**config.mk**
```make
export PLATFORM = asap7
export DESIGN_NAME = hcsr04_echo_emulator
export DESIGN_NICKNAME = d
export VERILOG_FILES = /design/src/rtl/hcsr04_echo_emulator.sv
export SDC_FILE = /design/constraint.sdc
export NUM_CORES = 1
export LEC_CHECK = 0
export BUFFER_PORTS_ARGS = -buffer_cell BUFx4_ASAP7_75t_R
export CORE_MARGIN = 2.5
export CORE_UTILIZATION = 39
export CORNER = TC
export CTS_CLUSTER_SIZE = 16
export DETAILED_ROUTE_END_ITERATION = 8
export GPL_TIMING_DRIVEN = 0
export PLACE_DENSITY = 0.64
export RECOVER_POWER = 25
export SYNTH_ARGS = -nofsm -noshare
export SYNTH_HDL_FRONTEND = slang
export SYNTH_SLANG_ARGS = --single-unit
```
**constraint.sdc**
```tcl
# times in ps, capacitances in fF
create_clock -name sys_clk50m -period 1100 [get_ports sys_clk50m]
set_clock_uncertainty 5 [all_clocks]
set_input_delay 165 -clock sys_clk50m [delete_from_list [all_inputs] [get_ports sys_clk50m]]
set_output_delay 165 -clock sys_clk50m [all_outputs]
set_load 2 [all_outputs]
```
**src/rtl/hcsr04_echo_emulator.sv**
```systemverilog
// hcsr04_echo_emulator
//   Synthesizable HC-SR04 model. It watches the trig pulse from the measurement
//   block and answers with an Echo pulse whose width encodes a programmed
//   target distance. It is used both in simulation and as an on-board
//   loopback target.
//
// Optional build macro:
//   ECHO_JITTER_EN - when defined, a 16-bit Fibonacci LFSR adds 0..255 extra
//                    echo cycles per measurement. When undefined, the echo
//                    width is exact.
//
// Ports:
//   sys_clk50m  in   1   system clock, 50 MHz
//   sys_rst     in   1   asynchronous active-high reset
//   trig        in   1   trigger from the measurement block (asynchronous)
//   dist_cm     in   16  target distance in cm, sampled at trig acceptance
//   echo        out  1   emulated Echo line
//   busy        out  1   high from trig acceptance until the end of holdoff
//   trig_err    out  1   one-cycle pulse when trig is rejected as too short
//   dist_lat    out  16  distance latched for the current/last measurement
module hcsr04_echo_emulator #(
    parameter int unsigned TRIG_MIN_CYC  = 500,
    parameter int unsigned BURST_DLY_CYC = 10_000,
    parameter int unsigned CYC_PER_CM    = 2942,
    parameter int unsigned MAX_CM        = 400,
    parameter int unsigned TIMEOUT_CYC   = 1_900_000,
    parameter int unsigned HOLDOFF_CYC   = 500_000
) (
    input  logic        sys_clk50m,
    input  logic        sys_rst,
    input  logic        trig,
    input  logic [15:0] dist_cm,
    output logic        echo,
    output logic        busy,
    output logic        trig_err,
    output logic [15:0] dist_lat
);

    localparam logic [2:0] IDLE    = 3'd0;
    localparam logic [2:0] TRIG_HI = 3'd1;
    localparam logic [2:0] BURST   = 3'd2;
    localparam logic [2:0] ECHO    = 3'd3;
    localparam logic [2:0] HOLDOFF = 3'd4;

    localparam logic [15:0] TRIG_MIN  = 16'(TRIG_MIN_CYC);
    localparam logic [19:0] BURST_END = 20'(BURST_DLY_CYC - 1);
    localparam logic [19:0] HOLD_END  = 20'(HOLDOFF_CYC - 1);
    localparam logic [11:0] SUB_END   = 12'(CYC_PER_CM - 1);
    localparam logic [15:0] MAX_D     = 16'(MAX_CM);
    localparam logic [20:0] TMO_END   = 21'(TIMEOUT_CYC - 1);

    logic [2:0]  trig_sync;
    logic        sync_rise;
    logic        sync_fall;
    logic [2:0]  state;
    logic [15:0] wcnt;
    logic [19:0] dly_cnt;
    logic [11:0] sub_cnt;
    logic [15:0] cm_cnt;
    logic [20:0] tmo_cnt;
    logic [15:0] tgt_cm_m1;
    logic        out_of_range;
    logic        w_done;
    logic        accept;
    logic        echo_end;

    assign sync_rise = trig_sync[1] & ~trig_sync[2];
    assign sync_fall = ~trig_sync[1] & trig_sync[2];

    // wcnt is loaded with 1 on the rise-detect cycle, so at the fall-detect
    // cycle it equals the number of cycles the synchronized trig was high.
    assign accept = (state == TRIG_HI) && sync_fall && (wcnt >= TRIG_MIN);

    // Zero distance is clamped to 1 cm.
    assign tgt_cm_m1    = (dist_lat == 16'd0) ? 16'd0 : dist_lat - 16'd1;
    assign out_of_range = dist_lat > MAX_D;

    // Last cycle of the nominal echo width: cm_cnt/sub_cnt together count
    // j = cm_cnt*CYC_PER_CM + sub_cnt cycles since echo rose.
    assign w_done = out_of_range ? (tmo_cnt == TMO_END)
                                 : ((sub_cnt == SUB_END) && (cm_cnt == tgt_cm_m1));

`ifdef ECHO_JITTER_EN
    logic [15:0] lfsr;
    logic [15:0] lfsr_nxt;
    logic [7:0]  jit_len;
    logic [7:0]  jit_cnt;
    logic        in_jit;

    // Taps 16,14,13,11 (bits 15,13,12,10).
    assign lfsr_nxt = {lfsr[14:0], lfsr[15] ^ lfsr[13] ^ lfsr[12] ^ lfsr[10]};

    // The jitter phase runs after the nominal width for jit_len extra cycles.
    assign echo_end = in_jit ? (jit_cnt == jit_len) : (w_done && (jit_len == 8'd0));

    always_ff @(posedge sys_clk50m or posedge sys_rst) begin
        if (sys_rst) begin
            lfsr    <= 16'hACE1;
            jit_len <= 8'd0;
            jit_cnt <= 8'd0;
            in_jit  <= 1'b0;
        end else begin
            if (accept) begin
                lfsr    <= lfsr_nxt;
                jit_len <= lfsr_nxt[7:0];
            end
            if (state == ECHO) begin
                if (in_jit) begin
                    if (jit_cnt == jit_len)
                        in_jit <= 1'b0;
                    else
                        jit_cnt <= jit_cnt + 8'd1;
                end else if (w_done && (jit_len != 8'd0)) begin
                    in_jit  <= 1'b1;
                    jit_cnt <= 8'd1;
                end
            end
        end
    end
`else
    assign echo_end = w_done;
`endif

    always_ff @(posedge sys_clk50m or posedge sys_rst) begin
        if (sys_rst) begin
            trig_sync <= 3'b000;
            state     <= IDLE;
            wcnt      <= 16'd0;
            dly_cnt   <= 20'd0;
            sub_cnt   <= 12'd0;
            cm_cnt    <= 16'd0;
            tmo_cnt   <= 21'd0;
            echo      <= 1'b0;
            busy      <= 1'b0;
            trig_err  <= 1'b0;
            dist_lat  <= 16'd0;
        end else begin
            trig_sync <= {trig_sync[1:0], trig};
            trig_err  <= 1'b0;
            case (state)
                IDLE: begin
                    // Edge-based: a trig already high when holdoff ends
                    // never produces a rise here.
                    if (sync_rise) begin
                        state <= TRIG_HI;
                        wcnt  <= 16'd1;
                    end
                end
                TRIG_HI: begin
                    if (sync_fall) begin
                        if (accept) begin
                            dist_lat <= dist_cm;
                            busy     <= 1'b1;
                            dly_cnt  <= 20'd1;
                            state    <= BURST;
                        end else begin
                            trig_err <= 1'b1;
                            state    <= IDLE;
                        end
                    end else if (wcnt != 16'hFFFF) begin
                        wcnt <= wcnt + 16'd1;
                    end
                end
                BURST: begin
                    // dly_cnt is 1 in the cycle after fall detect, so echo
                    // rises exactly BURST_DLY_CYC cycles after it.
                    if (dly_cnt == BURST_END) begin
                        echo    <= 1'b1;
                        sub_cnt <= 12'd0;
                        cm_cnt  <= 16'd0;
                        tmo_cnt <= 21'd0;
                        state   <= ECHO;
                    end else begin
                        dly_cnt <= dly_cnt + 20'd1;
                    end
                end
                ECHO: begin
                    if (echo_end) begin
                        echo    <= 1'b0;
                        dly_cnt <= 20'd0;
                        state   <= HOLDOFF;
                    end else begin
                        if (sub_cnt == SUB_END) begin
                            sub_cnt <= 12'd0;
                            cm_cnt  <= cm_cnt + 16'd1;
                        end else begin
                            sub_cnt <= sub_cnt + 12'd1;
                        end
                        tmo_cnt <= tmo_cnt + 21'd1;
                    end
                end
                HOLDOFF: begin
                    // dly_cnt is 0 in the first echo-low cycle.
                    if (dly_cnt == HOLD_END) begin
                        busy  <= 1'b0;
                        state <= IDLE;
                    end else begin
                        dly_cnt <= dly_cnt + 20'd1;
                    end
                end
                default: state <= IDLE;
            endcase
        end
    end

endmodule

```
; Yosys cells after proc, flatten, opt, wreduce, memory -nomap -nowiden
; Index checks and enable logic that the tools add are counted.
[totals]
input_bits = 19
wordCells = 102
ff_bits = 110
[classes]
eq_ne = 22
addsub = 6
muxes = 40
reduce_logical = 17
order_cmp = 2
bitwise = 4
[ops]
columns = operator, n
row1 = 2-to-1 mux 16 bit, 7
row2 = 2-to-1 mux 20 bit, 5
row3 = case mux 20 bit (4 select lines), 1
row4 = case mux 16 bit (2 select lines), 2
row5 = 2-to-1 mux 21 bit, 2
row6 = case mux 21 bit (2 select lines), 1
row7 = 2-to-1 mux 12 bit, 3
row8 = "adder 16 x 1 -> 16 bit, second input constant", 2
row9 = case mux 12 bit (2 select lines), 1
row10 = "inequality test 2 bit, second input constant", 11
row11 = "adder 21 x 1 -> 21 bit, second input constant", 1
row12 = "== test 21 bit, second input constant", 1
row13 = "adder 20 x 1 -> 20 bit, second input constant", 1
row14 = "== test 20 x 14 -> 1 bit, second input constant", 1
row15 = "== test 20 x 19 -> 1 bit, second input constant", 1
row16 = == test 16 bit, 1
row17 = "greater-or-equal comparator 16 x 9 -> 1 bit, second input constant", 1
row18 = "> comparator 16 x 9 -> 1 bit, second input constant", 1
row19 = zero test 16 bit, 1
row20 = "inequality test 16 bit, second input constant", 1
row21 = "subtractor 16 x 1 -> 16 bit, second input constant", 1
row22 = 2-to-1 mux 3 bit, 5
row23 = case mux 3 bit (5 select lines), 1
row24 = "adder 12 x 1 -> 12 bit, second input constant", 1
row25 = other kinds (18), 38

; Depth between registers and ports, before layout
; Gate-level depths: netlist (run 1).
[depth]
ltp_word = 7
depth_mapped = 14

; Least setup slack after synthesis (run 1)
; Ideal clock, no wire load.
[synth_timing]
path_type = flip-flop to flip-flop
start = register dist_lat[8]
end = register sub_cnt[7]
synth_period_minus_slack_ps = 479.1
slack_ps = 620.9
path_buffers = 2
arrival_time_ps = 455.2
path_stages_with_launch = 13
required_ps = 1076.2
setup_ps = 18.8
path_cell_list = DFFASRHQNx1 -> AND4x1 -> AND5x1 -> OR2x2 -> XNOR2x2 -> OA211x2 -> AND5x1 -> AO21x2 -> BUFx6f -> NAND2x1 -> BUFx6f -> AND5x1 -> OA21x2
[synth_between]
elab_chain_cells = 7
[synth_lines]
columns = element, line
row1 = from (decl), 36  ; output logic [15:0] dist_lat
row2 = from (signal assigned), 152  ; dist_lat <= dist_cm;
row3 = subtractor 16 x 1 -> 16 bit / zero test 16 bit (equally long branches), 75  ; assign tgt_cm_m1 = (dist_lat == 16'd0) ? 16'd0 : dist_lat - 16'd1;
row4 = 2-to-1 mux 16 bit, 75
row5 = == test 16 bit, 81  ; : ((sub_cnt == SUB_END) && (cm_cnt == tgt_cm_m1));
row6 = logical AND 1 bit, 81
row7 = 2-to-1 mux 1 bit (*), 80  ; assign w_done = out_of_range ? (tmo_cnt == TMO_END)
row8 = inequality test 2 bit (no line) (*), --
row9 = AND reduction 3 bit (no line) (*), --
row10 = to (signal assigned), 187  ; sub_cnt <= sub_cnt + 12'd1;
row11 = to (decl), 58  ; logic [11:0] sub_cnt;
; Mark *: on every way between the ends. The rest lies on a longest branch, timed or not.
; A chain may end at the register's enable or synchronous reset.

; Worst setup path after layout (run 1)
; Ends and elaborated chain as after synthesis.

==> metrics.csv, run 1 <==
stage,metric,value,unit
run_status,run status,finished with violations,
run_status,failing checks,max-slew violations,
timing,final setup TNS,0,ps
timing,Max Slew Vio Count,44,
placed_design,final HPWL from detailed placement,1510,µm
die,Site Rows,58,
timing,Slew HR,-14.5,%
drt,DRC errors left,0,
die,DIE AREA,439,µm²
power,sw frac,36.8,%
power,Pint,98.0,µW
cells_and_area,Layout Nets,890,
flow_run,Max-cap violations,0,
synthesis,Compound-Gate Fraction of Synth Area,19.7,%
setup_path,largest fanout on the critical path,10,
synthesis,Yosys cell types,39,
setup_path,Worst EP arrival,568,ps
clock_tree,Num CTS Buffers,9,
placed_design,Buffers on Ports,37,
synthesis,"Top FF cell, synth",DFFASRHQNx1,
placed_design,RD Place Congestion,0.527,
setup_path,"Data required, critical path",1147,ps
synthesis,largest cells by area after synthesis,"DFFASRHQNx1 (42%), OAI21x1 (6.2%), OR3x1 (6.2%), OA21x2 (4.2%), AND3x1 (4.1%)",
global_routing,gr ovfl total,0,
synthesis,area share of the leading cell type in the synthesized netlist,42.0,%
setup_path,Crit Path Category,register to register,
setup_path,reg2reg path depth,12,
synthesis,Yosys Warn Count,1,
timing,final hold vios,0,
clock_tree,worst-skew pair later-pin latency,71,ps
clock_tree,# Post-CTS Setup Buffers,0,
synthesis,adder-cell share of the synthesized area,0,%
global_routing,vias in the first global route,6398,
setup_path,startpoint type of the worst setup path,register,
clock_tree,CTS HTree Levels,3,
synthesis,post-synth top area cell,DFFASRHQNx1,
synthesis,fraction of registers with async set/reset,100,%
synthesis,post-synthesis simple-gate area fraction,25.9,%
cells_and_area,Storage cell area,41.7,µm²
timing,RSZ-0062 raised after global routing,no,
die,Die Y,21.0,µm
power,Peak VDD IR,0.000652,V
clock_tree,CTS tree,built,
timing,fin crit period,521,ps
drt,Initial DRC Count,213,
cells_and_area,area taken by multi-input logic gates,50.7,µm²
drt,remaining antenna violation count,0,
die,core area,249,µm²
power,P_leak,0.0974,µW
power,Sequential Power Share,46.9,%
synthesis,#FFs+latches synth,110,
setup_path,R2R Path End,sub_cnt[7],
global_routing,GRT Util Overall,5.51,%
die,Ports,38,
global_routing,first-pass GRT wire length,3200,µm
setup_path,CP endpoint,sub_cnt[7],
clock_tree,CTS max path bufs,2,
clock_tree,PostCTS Resize Cnt,0,
cells_and_area,Post-Layout Inst Area,114,µm²
global_routing,largest net degree at the start of global routing,44,
cells_and_area,most frequent cells in the layout,"DFFASRHQNx1 (110), TIEHIx1 (110), INVx1 (80)",
synthesis,"Seq/Total Area, Yosys",42.0,%
setup_path,CP endpoint kind,register,
drt,via count,7148,
synthesis,Mean Syn Cell Area,0.139,µm²
timing,Final Cycle Share,47.3,%
setup_path,reg2reg start,dist_lat[8],
cells_and_area,Area Overhead vs Synth,14.5,%
placed_design,Post-DP Area,112,µm²
power,power share of the combinational group,12.9,%
timing,Max Clock Freq,1920,MHz
hold_path,Hold/Removal Path Class,register to register,
cells_and_area,n_diodes,0,
clock_tree,hold_buf cts,0,
drt,DR pass1 iterations,4,
hold_path,Hold Path Depth,1,
drt,DRT Wirelength,2010,µm
drt,Vias/cell,7.21,
synthesis,post-synthesis xor/xnor area fraction,5.54,%
power,clock network fraction of total power,40.2,%
die,Die X,21.0,µm
clock_tree,Root Buffer,BUFx4,
clock_tree,clk slew on worst S/H paths,34,ps
cells_and_area,share of layout cells above drive strength 1,28.5,%
synthesis,cells after synthesis,712,
power,Cell Pwr Density,1370,nW/µm²
cells_and_area,Fillers,1310,
setup_path,crit path launch,dist_lat[8],
setup_path,R2R setup slack,579,ps
timing,# setup viols final,0,
drt,WL per Instance,2.02,µm
synthesis,Post-Syn Area,99.2,µm²
synthesis,largest family of logic cells by synthesized area,simple AND/OR/NAND/NOR gates,
power,sw power,57.1,µW
timing,worst-margin pin slew,366,ps
die,Starting Density,39.9,%
clock_tree,clk sinks,110,
[synthesized netlist by cell type (2+ instances only)]
| library cell | instances |
|---|---|
| NAND2x1 | 24 |
| AND3x1 | 47 |
| XNOR2x2 | 21 |
| AOI22x1 | 2 |
| AO32x1 | 4 |
| AND2x2 | 23 |
| AOI221x1 | 2 |
| OAI21x1 | 53 |
| NOR2x1 | 19 |
| BUFx3 | 2 |
| BUFx6f | 7 |
| AO21x2 | 6 |
| OR3x1 | 70 |
| BUFx2 | 26 |
| NAND3x1 | 3 |
| XOR2x1 | 2 |
| INVx1 | 80 |
| AND5x1 | 14 |
| XOR2x2 | 10 |
| NOR3x1 | 2 |
| DFFASRHQNx1 | 110 |
| OA211x2 | 25 |
| OA21x2 | 41 |
| AO21x1 | 28 |
| OR5x1 | 7 |
| OR4x1 | 18 |
| AND4x2 | 2 |
| OR2x2 | 28 |
| AOI21x1 | 6 |
| AOI211x1 | 5 |
| AND4x1 | 17 |
[per-layer routing]
| layer | global-route usage, % | share of wire [%] | wire, µm | vias to the layer above |
|---|---|---|---|---|
| M6 | 0 | 0 | 0 | 0 |
| M4 | 1.02 | 5.1 | 102 | 51 |
| M3 | 11.2 | 51 | 1020 | 270 |
| M5 | 1.91 | 3.9 | 78 | 0 |
| M2 | 12.6 | 40 | 802 | 4121 |
| M7 | 0 | 0 | 0 | - |
| M1 | - | - | - | 2706 |
[state kept, by name (all words and copies together) (netlist names), 3 cells and up]
| name | count |
|---|---|
| state | 3 |
| cm_cnt | 16 |
| sub_cnt | 12 |
| dly_cnt | 20 |
| wcnt | 16 |
| trig_sync | 3 |
| dist_lat | 16 |
| tmo_cnt | 21 |
[critical path, stage by stage, from the launching register on]
cell and delay, ps:
DFFASRHQNx1 86, AND4x1 63, AND5x1 60, OR2x2 30, XNOR2x2 33, OA211x2 39
AND5x1 23, AO21x2 26, BUFx6f 23, NAND2x1 21, BUFx6f 27, AND5x1 42
OA21x2 22
[logic make-up after synthesis]
| group | after synthesis |
|---|---|
| compound gates | 175 |
| xor+xnor | 34 |
| buf+inv | 117 |
| flops | 110 |
| other cells | 1 |
| simple gates | 275 |
[through the flow]
stage | setup WS [ps] | util [%] | cells | total power (µW) | hold WS (ps)
floorplan | 621 | - | 821 | 91.2 | 41.6
global placement | 521 | 44.7 | 974 | 94.8 | 42.1
detailed placement | 591 | 45.0 | 976 | 95.6 | 42.3
CTS | 582 | 45.8 | 992 | 158 | 40.6
global route | 569 | 45.7 | 992 | 162 | 43.3
finish | 579 | 45.7 | 992 | 155 | 39.9
[area by class of cell]
class	count	area share, %
plain buffers	36	2.82
clock buffers	9	0.809
clock inverters	7	0.975
inverters	81	3.13
multi-input cells	484	44.7
flip-flops and latches	110	36.7
well taps	116	2.98
tie cells	110	4.24
repair buffers	39	3.67
[power groups by stage]
stage / combinational (µW) / sequential (µW) / clock [µW]
floorplan: 16.3 / 74.9 / 0
global placement: 19.5 / 75.4 / 0
detailed placement: 20.4 / 75.2 / 0
CTS: 20.4 / 72.8 / 64.4
global route: 21.2 / 73.0 / 67.9
finish: 20.0 / 72.8 / 62.4
[how the worst min path moves through the flow]
stage / from / end / slack, ps
after detailed placement: trig_sync[0] / trig_sync[1] / 42
after floorplan: trig_sync[0] / trig_sync[1] / 42
after global placement: trig_sync[0] / trig_sync[1] / 42
after global routing: trig_sync[0] / trig_sync[1] / 43
after CTS: trig_sync[0] / trig_sync[1] / 41
final: trig_sync[0] / trig_sync[1] / 40
Power figures use the tool's default switching activity.
==> run 2: changes to the inputs <==
Clock period 1100 ps to 510 ps, I/O delays scaled along.
==> run 2 against run 1 <==
Via count fell by 0.13%. Largest power group unchanged. Worst setup slack worse by 570 ps. Largest cell class unchanged. Register-to-register slack worse by 570 ps. Global-route usage hardly changed. Non-clock buffer count rose by 17. Sequential cell count unchanged. First-iteration DRC count down 11%. Routed wire length up 1.3%. Clock power grew 120%. Cell count increased by 1.7%. The run still ends with max-slew violations unresolved.
==> metrics.csv, run 2 (same netlist as run 1, synthesis figures left out) <==
stage,metric,value,unit,change
cells_and_area,Largest register FFs,21,,unchanged
cells_and_area,Layout Nets,907,,was 890
clock_tree,CTS HTree Levels,3,,unchanged
drt,Initial DRC Count,189,,was 213
die,Starting Density,39.9,%,unchanged
die,Die X,21.0,µm,unchanged
timing,fin crit period,499,ps,was 521 ps
setup_path,Worst EP arrival,547,ps,was 568 ps
global_routing,largest net degree at the start of global routing,44,,unchanged
cells_and_area,n_diodes,0,,unchanged
timing,final hold vios,0,,unchanged
power,Peak VDD IR,0.00141,V,was 0.000652 V
power,Pwr Total,335,µW,was 155 µW
setup_path,CP max-delay cell,DFFASRHQNx1,,unchanged
cells_and_area,share of layout cells above drive strength 1,30.3,%,was 28.5%
timing,Max Slew Vio Count,44,,unchanged
placed_design,Post-DP Area,112,µm²,unchanged
cells_and_area,top flop regs,"tmo_cnt x21, dly_cnt x20",,unchanged
power,Cell Pwr Density,2900,nW/µm²,was 1370 nW/µm²
setup_path,startpoint type of the worst setup path,register,,unchanged
timing,Max Clock Freq,2000,MHz,was 1920 MHz
timing,# setup viols final,0,,unchanged
power,P_leak,0.102,µW,was 0.0974 µW
drt,remaining antenna violation count,0,,unchanged
setup_path,critical path's largest stage delay,65,ps,was 86 ps
clock_tree,Num CTS Buffers,9,,unchanged
run_status,failing checks,max-slew violations,,unchanged
placed_design,pre-CTS setup slack,1.03,ps,was 591 ps
run_status,run status,finished with violations,,unchanged
global_routing,gr ovfl total,0,,unchanged
setup_path,largest fanout on the critical path,10,,unchanged
drt,WL per Instance,2.01,µm,was 2.02 µm
placed_design,final HPWL from detailed placement,1510,µm,unchanged
clock_tree,Root Buffer,BUFx4,,unchanged
setup_path,worst-path cell chain,BUFx6f -> AND4x2 -> BUFx6f -> AND5x1 -> XNOR2x2 -> AND4x1 -> OR3x1 -> AND4x1 -> AO21x2 -> BUFx6f -> NAND2x1 -> BUFx6f -> AND5x1 -> OA21x2,,was AND4x1 -> AND5x1 -> OR2x2 -> XNOR2x2 -> OA211x2 -> AND5x1 -> AO21x2 -> BUFx6f -> NAND2x1 -> BUFx6f -> AND5x1 -> OA21x2
timing,Final Cycle Share,97.9,%,was 47.3%
clock_tree,CTS max path bufs,2,,unchanged
clock_tree,worst-skew pair later-pin latency,71,ps,about the same
setup_path,CP endpoint kind,register,,unchanged
placed_design,Buffers on Ports,37,,unchanged
power,clock network fraction of total power,40.3,%,was 40.2%
drt,Vias/cell,7.08,,was 7.21
die,Die Y,21.0,µm,unchanged
hold_path,Hold/Removal Path Class,input port to register,,was register to register
drt,via count,7139,,was 7148
timing,Slew HR,-14.6,%,was -14.5%
timing,final setup TNS,0,ps,unchanged
clock_tree,clk sinks,110,,unchanged
global_routing,GRT Util Overall,5.54,%,was 5.51%
drt,DRC errors left,0,,unchanged
global_routing,vias in the first global route,6430,,was 6398
clock_tree,clk slew on worst S/H paths,34,ps,about the same
drt,DRT Wirelength,2030,µm,was 2010 µm
setup_path,Crit Path Category,register to register,,unchanged
cells_and_area,"non-filler cells, final",1009,,was 992
placed_design,RD Place Congestion,0.527,,unchanged
clock_tree,CTS tree,built,,unchanged
die,Site Rows,58,,unchanged
global_routing,first-pass GRT wire length,3220,µm,was 3200 µm
cells_and_area,Area Overhead vs Synth,16.5,%,was 14.5%
power,Sequential Power Share,46.9,%,about the same
die,Ports,38,,unchanged
die,core area,249,µm²,unchanged
cells_and_area,largest register by flop count,tmo_cnt,,unchanged
power,power share of the combinational group,12.9,%,about the same
setup_path,CP Buf/Inv Count,4,,was 2
drt,DR pass1 iterations,4,,unchanged
cells_and_area,most frequent cells in the layout,"DFFASRHQNx1 (110), TIEHIx1 (110), INVx1 (79)",,"was DFFASRHQNx1 (110), TIEHIx1 (110), INVx1 (80)"
die,DIE AREA,439,µm²,unchanged
power,sw power,123,µW,was 57.1 µW
power,sw frac,36.9,%,was 36.8%
timing,worst-margin pin slew,367,ps,was 366 ps
setup_path,cell mode on critical path,BUFx6f,,was AND5x1
setup_path,"CP delay by family, top",simple AND/OR/NAND/NOR gates,,unchanged
cells_and_area,Post-Layout Inst Area,116,µm²,was 114 µm²
flow_run,Max-cap violations,0,,unchanged
timing,RSZ-0062 raised after global routing,no,,unchanged
setup_path,"Data required, critical path",558,ps,was 1147 ps
placed_design,post-placement cell count,976,,unchanged
power,Pint,211,µW,was 98.0 µW
timing,final worst slack,10.6,ps,was 579 ps
run 2: cell types whose count changed in the layout (fill, tap and decap cells not counted):
| cell | previous run | this run |
|---|---|---|
| AND3x4 | 1 | 2 |
| INVx2 | 1 | 2 |
| AND5x2 | 0 | 1 |
| AND3x2 | 0 | 1 |
| AND3x1 | 47 | 45 |
| BUFx3 | 2 | 18 |
| AND5x1 | 14 | 13 |
| INVx1 | 80 | 79 |
| BUFx12f | 0 | 1 |
run 2: per-layer routing:
layer  vias to the layer above  routed length, µm  global-route usage (%)
M7                           -                  0                       0
M6                           0                  0                       0
M5                           0                 77                    1.91
M4                          52                 94                    1.02
M3                         232               1040                    11.3
M2                        4115                819                    12.7
M1                        2740                  -                       -
run 2: final timing paths:
path / cells after the start / slack, ps / end / start
max: 14 / 11 / sub_cnt[7] / dist_lat[0]
min: 2 / 21 / trig_sync[0] / trig
max reg2reg: 14 / 11 / sub_cnt[7] / dist_lat[0]
min reg2reg: 1 / 40 / trig_sync[1] / trig_sync[0]
max in group asynchronous: 4 / 164 / dist_lat[3] / sys_rst
min in group asynchronous: 2 / 100 / trig_err / sys_rst
run 2: cell type report:
class                      instances  area (µm²)
tap                              116        3.38
timing repair buffer              57        5.79
inverter                          81        3.57
clock inverter                     7        1.11
fill                            1320         133
clock buffer                       9       0.919
sequential                       110        41.7
multi-input combinational        484        51.0
buffer                            35        3.25
tie                              110        4.81
run 2: power by group through the flow:
stage,logic (µW),registers [µW],clock network [µW]
2_1_floorplan,35.0,162,0
6_report,43.1,157,135
3_3_place_gp,41.9,163,0
4_1_cts,43.9,157,139
3_5_place_dp,43.9,162,0
5_1_grt,45.8,157,147
run 2: what timing repair did:
action                     4_1_cts  5_1_grt
setup endpoints to repair        3       10
pin swaps                        0        1
gates resized for setup          0        5
hold endpoints to repair         0        1
hold buffers                     0        1
setup buffers                    4       13
run 2: worst reg2reg max path, stage by stage, from the launching register on:
cell	delay, ps
DFFASRHQNx1	65
BUFx6f	23
AND4x2	42
BUFx6f	24
AND5x1	43
XNOR2x2	41
AND4x1	19
OR3x1	31
AND4x1	22
AO21x2	28
BUFx6f	23
NAND2x1	24
BUFx6f	27
AND5x1	43
OA21x2	22
run 2: metrics by stage:
step,utilization (%),hold slack (ps)
2_1_floorplan,-,41.6
3_3_place_gp,44.7,42.1
3_5_place_dp,45.0,42.3
4_1_cts,45.9,1.78
5_1_grt,46.5,15.6
6_report,46.5,21.3
==> run 3: changes to the inputs <==
Settings changed: PLACE_DENSITY 0.64 to default, PLACE_DENSITY_LB_ADDON from default to 0.08.
==> run 3 against run 2 <==
Sequential cell count did not move. Worst hold slack gained 0.29 ps. Clock power is 10% higher. The flow now finishes without violations. Largest cell class unchanged.
==> metrics.csv, run 3 (same netlist as run 1, synthesis figures left out) <==
stage,metric,value,unit,change
timing,final hold vios,0,,unchanged
setup_path,R2R setup slack,12,ps,was 11 ps
drt,DRC errors left,0,,unchanged
drt,DRT Wirelength,2150,µm,was 2030 µm
clock_tree,worst-skew pair later-pin latency,71,ps,about the same
power,Pwr Total,350,µW,was 335 µW
cells_and_area,Largest register FFs,21,,unchanged
die,Starting Density,39.9,%,unchanged
setup_path,startpoint type of the worst setup path,register,,unchanged
die,core area,249,µm²,unchanged
power,P_leak,0.103,µW,was 0.102 µW
clock_tree,CTS tree,built,,unchanged
global_routing,gr ovfl total,0,,unchanged
placed_design,pre-CTS setup slack,-4.86,ps,was 1.03 ps
timing,Final Cycle Share,97.7,%,was 97.9%
global_routing,largest net degree at the start of global routing,44,,unchanged
drt,M3 wire length,1140,µm,was 1040 µm
drt,routed wl M4,103,µm,was 94 µm
global_routing,vias in the first global route,6761,,was 6430
cells_and_area,most frequent cells in the layout,"DFFASRHQNx1 (110), TIEHIx1 (110), INVx1 (79)",,unchanged
timing,final worst slack,11.9,ps,was 10.6 ps
timing,fin crit period,498,ps,was 499 ps
clock_tree,Num CTS Buffers,9,,unchanged
global_routing,first-pass GRT wire length,3430,µm,was 3220 µm
cells_and_area,Area Overhead vs Synth,16.6,%,was 16.5%
timing,Slew HR,22.3,%,was -14.6%
drt,highest routed metal layer,M5,,unchanged
cells_and_area,n_diodes,0,,unchanged
cells_and_area,Post-Layout Inst Area,116,µm²,about the same
setup_path,largest fanout on the critical path,10,,unchanged
drt,Vias/cell,7.16,,was 7.08
cells_and_area,top flop regs,"tmo_cnt x21, dly_cnt x20",,unchanged
flow_run,Max-cap violations,0,,unchanged
cells_and_area,share of layout cells above drive strength 1,30.5,%,was 30.3%
cells_and_area,Fillers,1314,,was 1320
clock_tree,CTS HTree Levels,3,,unchanged
placed_design,RD Place Congestion,0.545,,was 0.527
clock_tree,clk sinks,110,,unchanged
die,DIE AREA,439,µm²,unchanged
drt,via count,7248,,was 7139
die,Ports,38,,unchanged
power,clock network fraction of total power,42.6,%,was 40.3%
timing,Max Slew Vio Count,0,,was 44
setup_path,reg2reg path depth,14,,unchanged
power,sw frac,34.6,%,was 36.9%
timing,RSZ-0062 raised after global routing,no,,unchanged
drt,wire length on M2,839,µm,was 819 µm
setup_path,CP endpoint kind,register,,unchanged
setup_path,"Data required, critical path",555,ps,was 558 ps
drt,remaining antenna violation count,0,,unchanged
timing,# setup viols final,0,,unchanged
global_routing,GRT Util Overall,5.93,%,was 5.54%
placed_design,final HPWL from detailed placement,1620,µm,was 1510 µm
die,Die X,21.0,µm,unchanged
power,power share of the combinational group,12.5,%,was 12.9%
setup_path,worst-path cell chain,AND3x1 -> BUFx2 -> AND3x1 -> BUFx2 -> AND2x2 -> OR4x1 -> NAND2x1 -> AND5x1 -> AO21x2 -> BUFx6f -> BUFx12f -> AO21x1 -> XNOR2x2 -> AOI21x1,,was BUFx6f -> AND4x2 -> BUFx6f -> AND5x1 -> XNOR2x2 -> AND4x1 -> OR3x1 -> AND4x1 -> AO21x2 -> BUFx6f -> NAND2x1 -> BUFx6f -> AND5x1 -> OA21x2
cells_and_area,area taken by multi-input logic gates,50.9,µm²,was 51.0 µm²
drt,WL per Instance,2.13,µm,was 2.01 µm
placed_design,Post-DP Area,112,µm²,about the same
setup_path,cell depth of the worst setup path,14,,unchanged
cells_and_area,Layout Nets,910,,was 907
cells_and_area,largest register by flop count,tmo_cnt,,unchanged
drt,DR pass1 iterations,4,,unchanged
power,Cell Pwr Density,3030,nW/µm²,was 2900 nW/µm²
setup_path,Worst EP arrival,543,ps,was 547 ps
die,Die Y,21.0,µm,unchanged
die,Site Rows,58,,unchanged
drt,Initial DRC Count,200,,was 189
clock_tree,CTS max path bufs,2,,unchanged
setup_path,"CP delay by family, top",simple AND/OR/NAND/NOR gates,,unchanged
setup_path,CP Buf/Inv Count,4,,unchanged
setup_path,CP max-delay cell,DFFASRHQNx1,,unchanged
timing,Max Clock Freq,2010,MHz,was 2000 MHz
run_status,run status,completed,,was finished with violations
hold_path,Hold/Removal Path Class,input port to register,,unchanged
placed_design,Buffers on Ports,37,,unchanged
setup_path,R2R Path End,tmo_cnt[19],,was sub_cnt[7]
setup_path,crit path launch,dist_lat[6],,was dist_lat[0]
power,Sequential Power Share,44.8,%,was 46.9%
clock_tree,Root Buffer,BUFx4,,unchanged
timing,worst-margin pin slew,249,ps,was 367 ps
setup_path,CP endpoint,tmo_cnt[19],,was sub_cnt[7]
setup_path,Crit Path Category,register to register,,unchanged
cells_and_area,final core utilization,46.5,%,about the same
power,Peak VDD IR,0.00146,V,was 0.00141 V
setup_path,reg2reg start,dist_lat[6],,was dist_lat[0]
clock_tree,clk slew on worst S/H paths,33,ps,was 34 ps
setup_path,critical path's largest stage delay,80,ps,was 65 ps
cells_and_area,Storage cell area,41.7,µm²,unchanged
power,sw power,121,µW,was 123 µW
power,Pint,229,µW,was 211 µW
[run 3: cell types whose count changed in the layout (fill, tap and decap cells not counted), moves of 2 or more]
cell,delta
INVx4,-2
BUFx3,+2
BUFx8,+3
INVx3,-2
INVx5,+3
AND3x1,+2
[run 3: how the worst min path moves through the flow]
| stage | slack (ps) | cells after the start | start | to |
|---|---|---|---|---|
| final | 22 | 2 | trig | trig_sync[0] |
| after global placement | 42 | 1 | trig_sync[0] | trig_sync[1] |
| after global routing | 15 | 2 | trig | trig_sync[0] |
| after detailed placement | 42 | 1 | trig_sync[0] | trig_sync[1] |
| after CTS | 2 | 1 | trig | trig_sync[0] |
| after floorplan | 42 | 1 | trig_sync[0] | trig_sync[1] |
[run 3: power by group through the flow]
| stage | Sequential (µW) | Combinational, µW | Clock, µW |
|---|---|---|---|
| finish | 157 | 43.8 | 149 |
| CTS | 157 | 44.8 | 152 |
| detailed placement | 162 | 44.6 | 0 |
| floorplan | 162 | 35.0 | 0 |
| global placement | 162 | 42.0 | 0 |
| global route | 157 | 46.4 | 159 |
[run 3: timing repair]
item / in CTS / in global routing
hold endpoints to repair: 0 / 1
hold buffers: 0 / 1
setup endpoints to repair: 3 / 16
resized for setup: 1 / 3
setup buffers: 2 / 17
[run 3: routing by layer]
layer | vias to the layer above | global-route usage (%)
M1 | 2748 | -
M2 | 4193 | 13.2
M3 | 264 | 12.5
M4 | 43 | 1.30
M5 | 0 | 1.63
M6 | 0 | 0
M7 | - | 0
[run 3: worst reg2reg max path, stage by stage, from the launching register on]
cell and delay, ps:
DFFASRHQNx1 80, AND3x1 27, BUFx2 30, AND3x1 23
BUFx2 32, AND2x2 35, OR4x1 38, NAND2x1 17
AND5x1 43, AO21x2 25, BUFx6f 24, BUFx12f 23
AO21x1 25, XNOR2x2 39, AOI21x1 12
[run 3: cell type report]
type	count	share of cell area (%)
plain buffers	36	2.87
clock buffers	12	1.25
clock inverters	4	0.391
inverters	81	3.09
multi-input cells	484	44.0
flip-flops and latches	110	36.0
well taps	116	2.92
tie cells	110	4.16
repair buffers	59	5.26
[run 3: per-stage QoR]
stage / TNS (ps) / instances / hold slack, ps
final: 0 / 1012 / 21.6
after global routing: 0 / 1012 / 15.1
after CTS: 0 / 994 / 1.75
after detailed placement: -5.91 / 976 / 42.3
after global placement: -7.36 / 974 / 42.4
after floorplan: 0 / 821 / 41.6
